File: config.mk
export PLATFORM = asap7
export DESIGN_NAME = alu_seq
export DESIGN_NICKNAME = d
export VERILOG_FILES = /design/src/rtl/alu_pkg.sv /design/src/rtl/alu_core.sv /design/src/rtl/alu_seq.sv
export SDC_FILE = /design/constraint.sdc
export NUM_CORES = 1
export LEC_CHECK = 0
export BUFFER_PORTS_ARGS = -buffer_cell BUFx2_ASAP7_75t_R
export CAP_MARGIN = 15
export CORE_MARGIN = 3
export CORE_UTILIZATION = 53
export CORNER = TC
export CTS_BUF_LIST = BUFx4_ASAP7_75t_R BUFx8_ASAP7_75t_R
export CTS_CLUSTER_DIAMETER = 40
export DETAILED_ROUTE_END_ITERATION = 6
export PLACE_DENSITY = 0.77
export SETUP_SLACK_MARGIN = 50.0
export SKIP_CTS_REPAIR_TIMING = 1
export SYNTH_ARGS = -nofsm -noshare
export SYNTH_HDL_FRONTEND = slang
export SYNTH_HIERARCHICAL = 1
export SYNTH_MINIMUM_KEEP_SIZE = 0
export SYNTH_SLANG_ARGS = --single-unit
File: constraint.sdc
# times in ps, capacitances in fF
create_clock -name clk -period 510 [get_ports clk]
set_clock_uncertainty 5 [all_clocks]
set_input_delay 76.5 -clock clk [delete_from_list [all_inputs] [get_ports clk]]
set_output_delay 76.5 -clock clk [all_outputs]
set_load 5 [all_outputs]
File: src/rtl/alu_pkg.sv
// Shared definitions for the alu_seq slice: function codes and flag bit positions.
// Saturating add is selected elsewhere by the ALU_SAT_EN macro.
package alu_pkg;

    typedef enum logic [1:0] {
        FN_AND  = 2'b00,
        FN_OR   = 2'b01,
        FN_NOTB = 2'b10,
        FN_ADD  = 2'b11
    } alu_fn_e;

    localparam int FLAG_Z = 0;
    localparam int FLAG_N = 1;
    localparam int FLAG_C = 2;
    localparam int FLAG_V = 3;

endpackage

File: src/rtl/alu_core.sv
// Combinational ALU datapath: operand conditioning, function select and {V,C,N,Z} flags.
// Define ALU_SAT_EN to compile in saturating ADD (in_sat); otherwise ADD always wraps.
module alu_core
    import alu_pkg::*;
#(
    parameter int WIDTH = 8
) (
    input  logic [WIDTH-1:0] a_src_i,
    input  logic [WIDTH-1:0] b_i,
    input  logic [1:0]       f_i,
    input  logic             inva_i,
    input  logic             ena_i,
    input  logic             enb_i,
    input  logic             cin_i,
    input  logic             sat_i,
    output logic [WIDTH-1:0] result_o,
    output logic [3:0]       flags_o
);

    logic [WIDTH-1:0] a_eff;
    logic [WIDTH-1:0] b_eff;
    logic [WIDTH:0]   sum;
    logic             carry;
    logic             ovf;

`ifndef ALU_SAT_EN
    logic unused_sat;
    assign unused_sat = sat_i;
`endif

    always_comb begin
        a_eff    = (ena_i ? a_src_i : '0) ^ {WIDTH{inva_i}};
        b_eff    = enb_i ? b_i : '0;
        sum      = {1'b0, a_eff} + {1'b0, b_eff} + {{WIDTH{1'b0}}, cin_i};
        result_o = '0;
        carry    = 1'b0;
        ovf      = 1'b0;
        case (alu_fn_e'(f_i))
            FN_AND:  result_o = a_eff & b_eff;
            FN_OR:   result_o = a_eff | b_eff;
            FN_NOTB: result_o = ~b_eff;
            FN_ADD: begin
                result_o = sum[WIDTH-1:0];
                carry    = sum[WIDTH];
                // C and V always describe the raw sum, even when the result saturates
                ovf      = (a_eff[WIDTH-1] == b_eff[WIDTH-1]) &&
                           (sum[WIDTH-1] != a_eff[WIDTH-1]);
`ifdef ALU_SAT_EN
                if (sat_i && sum[WIDTH]) begin
                    result_o = '1;
                end
`endif
            end
            default: result_o = '0;
        endcase
    end

    always_comb begin
        flags_o         = '0;
        flags_o[FLAG_Z] = (result_o == '0);
        flags_o[FLAG_N] = result_o[WIDTH-1];
        flags_o[FLAG_C] = carry;
        flags_o[FLAG_V] = ovf;
    end

endmodule

File: src/rtl/alu_seq.sv
// Valid/ready wrapped ALU with registered result/flags and an internal accumulator.
// Saturating ADD is available when built with ALU_SAT_EN; the port list does not change.
module alu_seq
    import alu_pkg::*;
#(
    parameter int WIDTH = 8
) (
    input  logic             clk,
    input  logic             rst_n,
    input  logic             in_valid,
    output logic             in_ready,
    input  logic [WIDTH-1:0] in_a,
    input  logic [WIDTH-1:0] in_b,
    input  logic [1:0]       in_f,
    input  logic             in_inva,
    input  logic             in_ena,
    input  logic             in_enb,
    input  logic             in_cin,
    input  logic             in_use_acc,
    input  logic             in_clr_acc,
    input  logic             in_sat,
    output logic             out_valid,
    input  logic             out_ready,
    output logic [WIDTH-1:0] out_result,
    output logic [3:0]       out_flags
);

    logic             out_valid_q;
    logic [WIDTH-1:0] out_result_q;
    logic [3:0]       out_flags_q;
    logic [WIDTH-1:0] acc_q;
    logic [WIDTH-1:0] acc_d;
    logic             accept;
    logic [WIDTH-1:0] a_src;
    logic [WIDTH-1:0] core_result;
    logic [3:0]       core_flags;

    assign in_ready = !out_valid_q || out_ready;
    assign accept   = in_valid && in_ready;
    // a_src reads the pre-clear accumulator, so clear and use_acc may coincide
    assign a_src    = in_use_acc ? acc_q : in_a;

    alu_core #(.WIDTH(WIDTH)) u_core (
        .a_src_i  (a_src),
        .b_i      (in_b),
        .f_i      (in_f),
        .inva_i   (in_inva),
        .ena_i    (in_ena),
        .enb_i    (in_enb),
        .cin_i    (in_cin),
        .sat_i    (in_sat),
        .result_o (core_result),
        .flags_o  (core_flags)
    );

    always_comb begin
        acc_d = acc_q;
        if (in_clr_acc) begin
            acc_d = '0;
        end else if (accept) begin
            acc_d = core_result;
        end
    end

    always_ff @(posedge clk or negedge rst_n) begin
        if (!rst_n) begin
            out_valid_q  <= 1'b0;
            out_result_q <= '0;
            out_flags_q  <= '0;
            acc_q        <= '0;
        end else begin
            acc_q <= acc_d;
            if (accept) begin
                out_valid_q  <= 1'b1;
                out_result_q <= core_result;
                out_flags_q  <= core_flags;
            end else if (out_ready) begin
                out_valid_q  <= 1'b0;
            end
        end
    end

    assign out_valid  = out_valid_q;
    assign out_result = out_result_q;
    assign out_flags  = out_flags_q;

endmodule

==> impl_metrics.yaml, run 1 <==
yosys:
  syn_area_per_cell_um2: 0.123
  seq_area_frac_synth_pct: 26.0
  yosys.area.top_type: "DFFASRHQNx1"
  synth_common_cells: "NAND2x1 (37), INVx1 (29), OAI21x1 (23)"
  syn-cell-area_um2: 30.6
  synth_warnings: 33
  synth-seq-cells: 21
  yosysUniqueCellTypes: 37
  synth_ff_type: "DFFASRHQNx1"
  async_reset_ff_share_pct: 100
  yosysMostFrequentCell: "NAND2x1"
  yosysTopAreaCellShare_pct: 26.0
  syn_inst: 249
  yosys-top-cells-area: "DFFASRHQNx1 (26%), NAND2x1 (11%), OAI21x1 (8.8%), XNOR2x2 (7.3%), AO21x1 (5.2%)"
floorplanning:
  core-area_um2: 55.1
  rows: 27
  dieWidth_um: 13.6
  die_h_um: 13.6
  fp.dieArea_um2: 185
  boundaryPins: 43
  start_util_pct: 55.5
sta:
  layout_min_cycle_time_ps: 476
  maxSlewHeadroom_pct: 53.3
  worstMarginPinSlew_ps: 149
  hold_violations: 0
  fmaxAchievable_mhz: 2100
  period_share_pct: 93.4
  rsz0062_at_grt: "yes"
  setup_viol: 0
  slew_violations: 0
global_routing:
  use_m2_pct: 8.33
  grt_max_degree: 33
  use_m4_pct: 2.15
  overflow: 0
  grt_use_m3_pct: 8.63
  grt_usage_pct: 4.28
  grt_pass1_vias: 2275
  grt_pass1_wl_um: 1050
  top_usage_layer: "M3"
critical_path:
  critPathKind: "reg2reg"
  critPathLaunch: "acc_q[0]$_DFFE_PN0P_"
  cp-endpoint: "out_flags[0]$_DFFE_PN0P_"
  path_cells: "OAI21x1 > NAND2x1 > XNOR2x2 > FAx1 > INVx1 > FAx1 > XNOR2x2 > AO21x1 > AO32x1 > AO21x1 > OR3x1 > INVx1 > AND4x1 > AND4x2 > AO21x1"
  cpMostUsedCell: "AO21x1"
  crit_arrival_ps: 508
  r2r_end: "out_flags[0]$_DFFE_PN0P_"
  regToRegSetupSlack_ps: 34
  crit_required_ps: 542
  crit_path_max_fanout: 3
  critPathLaunchType: "flip-flop"
  reg2reg_from: "acc_q[0]$_DFFE_PN0P_"
  worstRegToRegCells: 15
  crit_path_max_incr_delay_ps: 64
  slowest_stage: "DFFASRHQNx1"
  critPathCaptureType: "flip-flop"
place:
  dp_hpwl_um: 542
  io_buffers: 41
  dpl_cell_area_um2: 37.2
  dp.cells: 373
  globalplace.congestion: 0.541
final_layout:
  finalNonFillerCells: 379
  multi_input_area_um2: 19.9
  final_layout_size_suffix_gt1_share_pct: 41.5
  syn2layout_area_growth_pct: 24.9
  nets: 357
  fillers: 305
  design_area_um2: 38.2
  num_antenna_cells: 0
  final_core_util_pct: 69.2
  regArea_um2: 7.96
routing:
  vias: 2336
  drt_pass1_iterations: 4
  routed_wl_um: 646
  antenna_left: 0
  drt_iter0_markers: 42
  drc: 0
  via_per_inst: 6.16
  wire_per_inst_um: 1.70
power:
  internal-power_mw: 0.102
  swShare_pct: 40.6
  p_sw_mw: 0.0701
  power_density_nw_per_um2: 4520
  seqPwrFrac_pct: 27.4
  power_leakage_nw: 27.4
  comb_power_share_pct: 55.9
  peakVddDrop_mv: 1.02
  clkPwrFrac_pct: 16.8
clocking:
  htreeDepth: 1
  clock_latency_ps: 52
  cts_buffers: 3
  clk_pin_slew_ps: 24
  cts_sinks: 21
  ctsLongestPathBuffers: 2
  root_buffer: "BUFx4"
  cts_tree: "done"
run_status:
  outcome: "complete, no violations"
min_path:
  hp-class: "in2async"
job:
  cap_viol_max_count: 0
-- layer usage --
layer  up-vias  wire, µm
M1         946         -
M2        1255       219
M3         104       314
M4          31        72
M5           0        40
M6           0         0
M7           -         0
-- power by group through the flow --
stage | Clock [mW] | Sequential (mW) | Combinational (mW)
after CTS | 0.0292 | 0.0473 | 0.0948
after detailed placement | 0 | 0.0484 | 0.0946
after global routing | 0.0307 | 0.0477 | 0.101
after global placement | 0 | 0.0483 | 0.0937
after floorplan | 0 | 0.0478 | 0.0726
final | 0.0289 | 0.0472 | 0.0963
-- critical path, delay by kind of cell (launching register included) --
family,cells,cell delay (ps)
compound gates,5,106
xor+xnor,2,85
fa+ha+maj,2,64
buf+inv,2,30
flops,1,64
simple gates,4,106
-- flip-flops by register name, summed over array words and instances (netlist names) --
register / cells
out_result: 8
out_flags: 4
acc_q: 8
out_valid: 1
-- kinds of logic (layout without fill, tap and decap cells) --
group	Yosys count	after routing	share of synthesized area, %
simple gates	82	82	24.7
buf+inv	47	103	9.35
fa+ha+maj	8	8	4.01
flops	21	21	26.0
xor+xnor	18	18	9.45
other cells	1	21	0.143
compound gates	72	72	26.3
-- worst min path at each step --
stage	startpoint	end	slack [ps]	depth (start not counted)
2_1_floorplan	out_result[7]$_DFFE_PN0P_	out_result[7]$_DFFE_PN0P_	50	1
3_3_place_gp	out_result[0]$_DFFE_PN0P_	out_result[0]$_DFFE_PN0P_	52	1
3_5_place_dp	out_result[3]$_DFFE_PN0P_	out_result[3]$_DFFE_PN0P_	52	1
4_1_cts	rst_n	out_flags[1]$_DFFE_PN0P_	28	1
5_1_grt	rst_n	out_flags[1]$_DFFE_PN0P_	28	1
6_report	rst_n	out_result[7]$_DFFE_PN0P_	25	1
-- layout make-up --
cell class,instances,share of cell area (%)
Clock buffer,4,1.07
Inverter,30,4.51
Multi-Input combinational cell,180,52.1
Sequential cell,21,20.9
Tap cell,54,4.13
Tie cell,21,2.41
Timing Repair Buffer,69,14.9
-- cell usage in the layout, fill, tap and decap left out, types with 2 or more instances in the layout --
cell,n
BUFx2,40
NAND2x1,34
INVx1,28
BUFx3,27
OAI21x1,23
DFFASRHQNx1,21
TIEHIx1,21
AO21x1,17
XNOR2x2,14
OR2x2,11
AOI21x1,11
OA21x2,7
NOR2x1,7
AND2x2,7
AND3x1,7
NAND2x2,4
BUFx4,4
XOR2x2,4
MAJx2,4
OA211x2,4
AO32x1,4
OR3x1,4
AOI221x1,2
AND4x1,2
MAJx3,2
FAx1,2
-- per-stage QoR --
stage / total power, mW / hold slack, ps / worst slack [ps] / setup TNS, ps
5_1_grt: 0.180 / 27.7 / 16.1 / 0
6_report: 0.172 / 25.2 / 33.7 / 0
2_1_floorplan: 0.120 / 49.8 / -9.13 / -18.2
4_1_cts: 0.171 / 27.9 / 5.57 / 0
3_5_place_dp: 0.143 / 52.2 / -57.4 / -362
3_3_place_gp: 0.142 / 51.5 / -52.0 / -317
Power figures use the tool's default switching activity.
==> run 2: changes to the inputs <==
Settings changed: CTS_CLUSTER_DIAMETER 40 to 25, REMOVE_ABC_BUFFERS set to 1, SLEW_MARGIN set to 20.
==> run 2 against run 1 <==
  * Die area is the same
  * Register-to-register slack worse by 8 ps
  * Sequential power about the same
  * Largest cell class unchanged
  * Global-route usage fell by 0.15 points
  * Cell count is 1.8% lower
  * Power shrank 2.5%
  * Sequential share of layout area rose by 0.71 points
  * Critical path depth is the same
==> impl_metrics.yaml, run 2 (synthesis gave the netlist of run 1 again) <==
run_status:
  outcome: "complete, no violations"
clocking:
  clk_pin_slew_ps: 24
  cts_tree: "done"
  htreeDepth: 1
  cts_sinks: 21
  root_buffer: "BUFx4"
  ctsLongestPathBuffers: 2
  cts_buffers: 3
  clock_latency_ps: 52
sta:
  fmaxAchievable_mhz: 2060
  period_share_pct: 95.0
  worstMarginPinSlew_ps: 144
  setup_viol: 0
  layout_min_cycle_time_ps: 485
  rsz0062_at_grt: "yes"
  slew_violations: 0
  maxSlewHeadroom_pct: 54.9
  hold_violations: 0
  fin_setup_tns_ps: 0
power:
  power_density_nw_per_um2: 4560
  seqPwrFrac_pct: 28.1
  peakVddDrop_mv: 1.13
  finalPower_mw: 0.168
  comb_power_share_pct: 54.7
  clkPwrFrac_pct: 17.2
  power_leakage_nw: 25.8
  p_sw_mw: 0.0687
  swShare_pct: 40.8
  internal-power_mw: 0.0995
critical_path:
  cp-endpoint: "out_flags[0]$_DFFE_PN0P_"
  r2r_end: "out_flags[0]$_DFFE_PN0P_"
  crit_path_max_fanout: 3
  critPathCaptureType: "flip-flop"
  critPathLaunch: "acc_q[0]$_DFFE_PN0P_"
  worstRegToRegCells: 15
  critPathKind: "reg2reg"
  reg2reg_from: "acc_q[0]$_DFFE_PN0P_"
  critPathLaunchType: "flip-flop"
  crit_required_ps: 542
  crit_arrival_ps: 516
  regToRegSetupSlack_ps: 25
floorplanning:
  boundaryPins: 43
  core-area_um2: 55.1
  start_util_pct: 55.5
  die_h_um: 13.6
  rows: 27
  dieWidth_um: 13.6
  fp.dieArea_um2: 185
final_layout:
  final_cell_mix: "BUFx2 (41), NAND2x1 (36), INVx1 (28)"
  syn2layout_area_growth_pct: 20.8
  final_layout_size_suffix_gt1_share_pct: 39.6
  fillers: 295
  multi_input_area_um2: 19.8
  num_antenna_cells: 0
  regArea_um2: 7.96
  nets: 350
  mostFrequentLayoutCell: "BUFx2"
place:
  globalplace.congestion: 0.523
  dp_hpwl_um: 526
  io_buffers: 41
global_routing:
  grt_max_degree: 33
  grt_pass1_vias: 2263
  grt_usage_pct: 4.13
  grt_pass1_wl_um: 999
  overflow: 0
routing:
  via_per_inst: 6.23
  antenna_left: 0
  routed_wl_um: 622
  drc: 0
  drt_iter0_markers: 70
  drt_pass1_iterations: 3
  wire_per_inst_um: 1.67
  vias: 2316
min_path:
  hp-class: "in2async"
job:
  cap_viol_max_count: 0
-- run 2: changes by cell type in the layout (fill, tap and decap cells not counted) --
cell        change
BUFx3           -8
NAND2x1         +2
NAND2x2         -2
BUFx12f         -1
BUFx2           +1
BUFx4f          +1
CKINVDCx16      -1
INVx3           +1
-- run 2: critical path, stage by stage, from the launching register on --
cell and delay [ps]:
DFFASRHQNx1 65, OAI21x1 14, NAND2x1 13, XNOR2x2 41
FAx1 24, INVx1 21, FAx1 39, XNOR2x2 45
AO21x1 20, AO32x1 31, AO21x1 26, OR3x1 28
INVx1 10, AND4x1 32, AND4x2 35, AO21x1 18
-- run 2: layout make-up --
class | instances | area share [%]
sequential | 21 | 21.6
clock buffer | 4 | 1.11
inverter | 30 | 3.67
multi-input combinational | 180 | 53.6
tap | 54 | 4.27
timing repair buffer | 62 | 13.3
tie | 21 | 2.49
-- run 2: worst min-delay path by stage --
stage | to | cells after the start
after floorplan | out_result[3]$_DFFE_PN0P_ | 1
after global placement | out_result[1]$_DFFE_PN0P_ | 1
after detailed placement | out_result[1]$_DFFE_PN0P_ | 1
after CTS | out_result[6]$_DFFE_PN0P_ | 1
after global routing | out_result[6]$_DFFE_PN0P_ | 1
final | out_result[6]$_DFFE_PN0P_ | 1
-- run 2: metrics by stage --
| step | setup WS, ps | std cells | instance area (µm²) | hold WS, ps | util (%) |
|---|---|---|---|---|---|
| floorplan | -42.7 | 252 | 29.9 | 50.1 | - |
| finish | 25.4 | 372 | 36.9 | 26.8 | 67.0 |
| global placement | -29.9 | 366 | 36.1 | 51.6 | 65.6 |
| global route | 9.02 | 372 | 36.9 | 28.2 | 67.0 |
| CTS | 23.0 | 370 | 36.5 | 28.7 | 66.3 |
| detailed placement | -34.7 | 366 | 36.1 | 52.1 | 65.6 |
-- run 2: metal layers --
layer	wire (µm)	vias to the layer above	global-route usage [%]
M2	203	1251	7.26
M1	-	932	-
M7	0	-	0
M5	47	4	1.90
M3	297	95	8.40
M6	0	0	0
M4	73	34	2.61
-- run 2: power groups by stage --
| stage | Combinational, mW | Sequential [mW] | Clock (mW) |
|---|---|---|---|
| after floorplan | 0.0655 | 0.0478 | 0 |
| after global placement | 0.0899 | 0.0482 | 0 |
| after detailed placement | 0.0909 | 0.0484 | 0 |
| after CTS | 0.0911 | 0.0473 | 0.0290 |
| after global routing | 0.0971 | 0.0478 | 0.0305 |
| final | 0.0921 | 0.0472 | 0.0289 |
==> run 3: changes to the inputs <==
Settings changed: CORE_UTILIZATION 53 to 55, PLACE_DENSITY 0.77 to 0.91.
Clock period 510 ps to 577 ps, I/O delays scaled along.
==> run 3 against run 2 <==
  * Critical path depth up 3
  * Clock power down 13%
  * Power down 16%
  * Register-to-register slack better by 61 ps
  * Non-clock buffer count down 16
  * Critical path type is now in2reg
  * Via count down 5.4%
==> impl_metrics.yaml, run 3 (synthesis gave the netlist of run 1 again) <==
run_status:
  outcome: "complete, no violations"
global_routing:
  grt_max_degree: 33
  overflow: 0
  grt_pass1_vias: 2172
  grt_pass1_wl_um: 985
  grt_usage_pct: 4.09
final_layout:
  mostFrequentLayoutCell: "BUFx2"
  fillers: 292
  final_core_util_pct: 67.9
  design_area_um2: 35.3
  syn2layout_area_growth_pct: 15.5
  nets: 334
  final_cell_mix: "BUFx2 (41), NAND2x1 (37), INVx1 (29)"
  final_layout_size_suffix_gt1_share_pct: 35.4
  num_antenna_cells: 0
  finalNonFillerCells: 354
floorplanning:
  core-area_um2: 51.9
  die_h_um: 13.5
  boundaryPins: 43
  fp.dieArea_um2: 181
  start_util_pct: 58.8
  rows: 26
  dieWidth_um: 13.5
routing:
  antenna_left: 0
  routed_wl_um: 608
  vias: 2190
  drc: 0
  wl_m3_um: 287
  wire_per_inst_um: 1.72
  via_per_inst: 6.19
  drt_iter0_markers: 48
  drt_pass1_iterations: 4
  drt-m2-wl_um: 207
  dr_wl_m4_um: 78
sta:
  rsz0062_at_grt: "no"
  layout_min_cycle_time_ps: 502
  maxSlewHeadroom_pct: 52.4
  hold_ws_ps: 36.6
  fmaxAchievable_mhz: 1990
  slew_violations: 0
  fin_setup_tns_ps: 0
  period_share_pct: 87.0
  setup_viol: 0
  layout_setup_ws_ps: 74.8
  hold_violations: 0
  worstMarginPinSlew_ps: 152
min_path:
  hp-class: "in2async"
place:
  dpl_cell_area_um2: 34.8
  io_buffers: 41
  dp_hpwl_um: 514
  globalplace.congestion: 0.506
  dp_worst_setup_slack_ps: 7.51
  dp.cells: 349
clocking:
  cts_buffers: 3
  root_buffer: "BUFx4"
  clock_latency_ps: 52
  htreeDepth: 1
  cts_sinks: 21
  cts_tree: "done"
  clk_pin_slew_ps: 22
  ctsLongestPathBuffers: 2
critical_path:
  regToRegSetupSlack_ps: 87
  reg2reg_from: "acc_q[0]$_DFFE_PN0P_"
  crit_required_ps: 606
  cp-endpoint: "acc_q[6]$_DFFE_PN0P_"
  critPathLaunch: "in_use_acc"
  crit_arrival_ps: 531
  r2r_end: "acc_q[6]$_DFFE_PN0P_"
  worstRegToRegCells: 16
  critPathLaunchType: "input port"
  critPathKind: "in2reg"
  crit_path_max_fanout: 14
  critPathCaptureType: "flip-flop"
power:
  power_leakage_nw: 23.8
  power_density_nw_per_um2: 4020
  peakVddDrop_mv: 1.14
  finalPower_mw: 0.142
job:
  cap_viol_max_count: 0
-- run 3: worst min path at each step --
stage                                 to  slack [ps]  cells after the start
3_3_place_gp   out_result[1]$_DFFE_PN0P_          52                      1
2_1_floorplan  out_result[3]$_DFFE_PN0P_          50                      1
4_1_cts         out_flags[3]$_DFFE_PN0P_          39                      1
5_1_grt         out_flags[3]$_DFFE_PN0P_          38                      1
6_report        out_flags[3]$_DFFE_PN0P_          37                      1
3_5_place_dp   out_result[1]$_DFFE_PN0P_          52                      1
-- run 3: layout make-up --
cell class              count  area (µm²)  share of cell area (%)
inverters                  30        1.33                    3.76
multi-input cells         180        19.7                    55.8
clock buffers               4       0.408                    1.16
tie cells                  21       0.919                    2.60
flip-flops and latches     21        7.96                    22.6
well taps                  52        1.52                    4.30
repair buffers             46        3.46                    9.79
-- run 3: critical path, cell delays in order --
cell	delay (ps)
BUFx2	15
INVx2	10
BUFx4f	30
NAND2x1	23
OAI21x1	18
NAND2x2	13
XNOR2x2	45
FAx1	40
MAJx2	36
MAJx2	31
MAJx2	29
AO21x1	28
XNOR2x2	40
NOR2x1	11
AOI221x1	21
INVx1	18
NAND2x1	17
AOI21x1	16
-- run 3: power by group --
part,leakage [nW],switching [mW],total [mW],internal [mW]
clock,0.477,0.0125,0.0250,0.0125
sequential,3.36,0.00400,0.0418,0.0378
combinational,19.9,0.0423,0.0751,0.0328
-- run 3: routing by layer --
layer,share of wire [%],GRT usage [%]
M4,13,2.61
M7,0,0
M5,5.6,1.36
M6,0,0
M2,34,7.82
M3,47,8.12
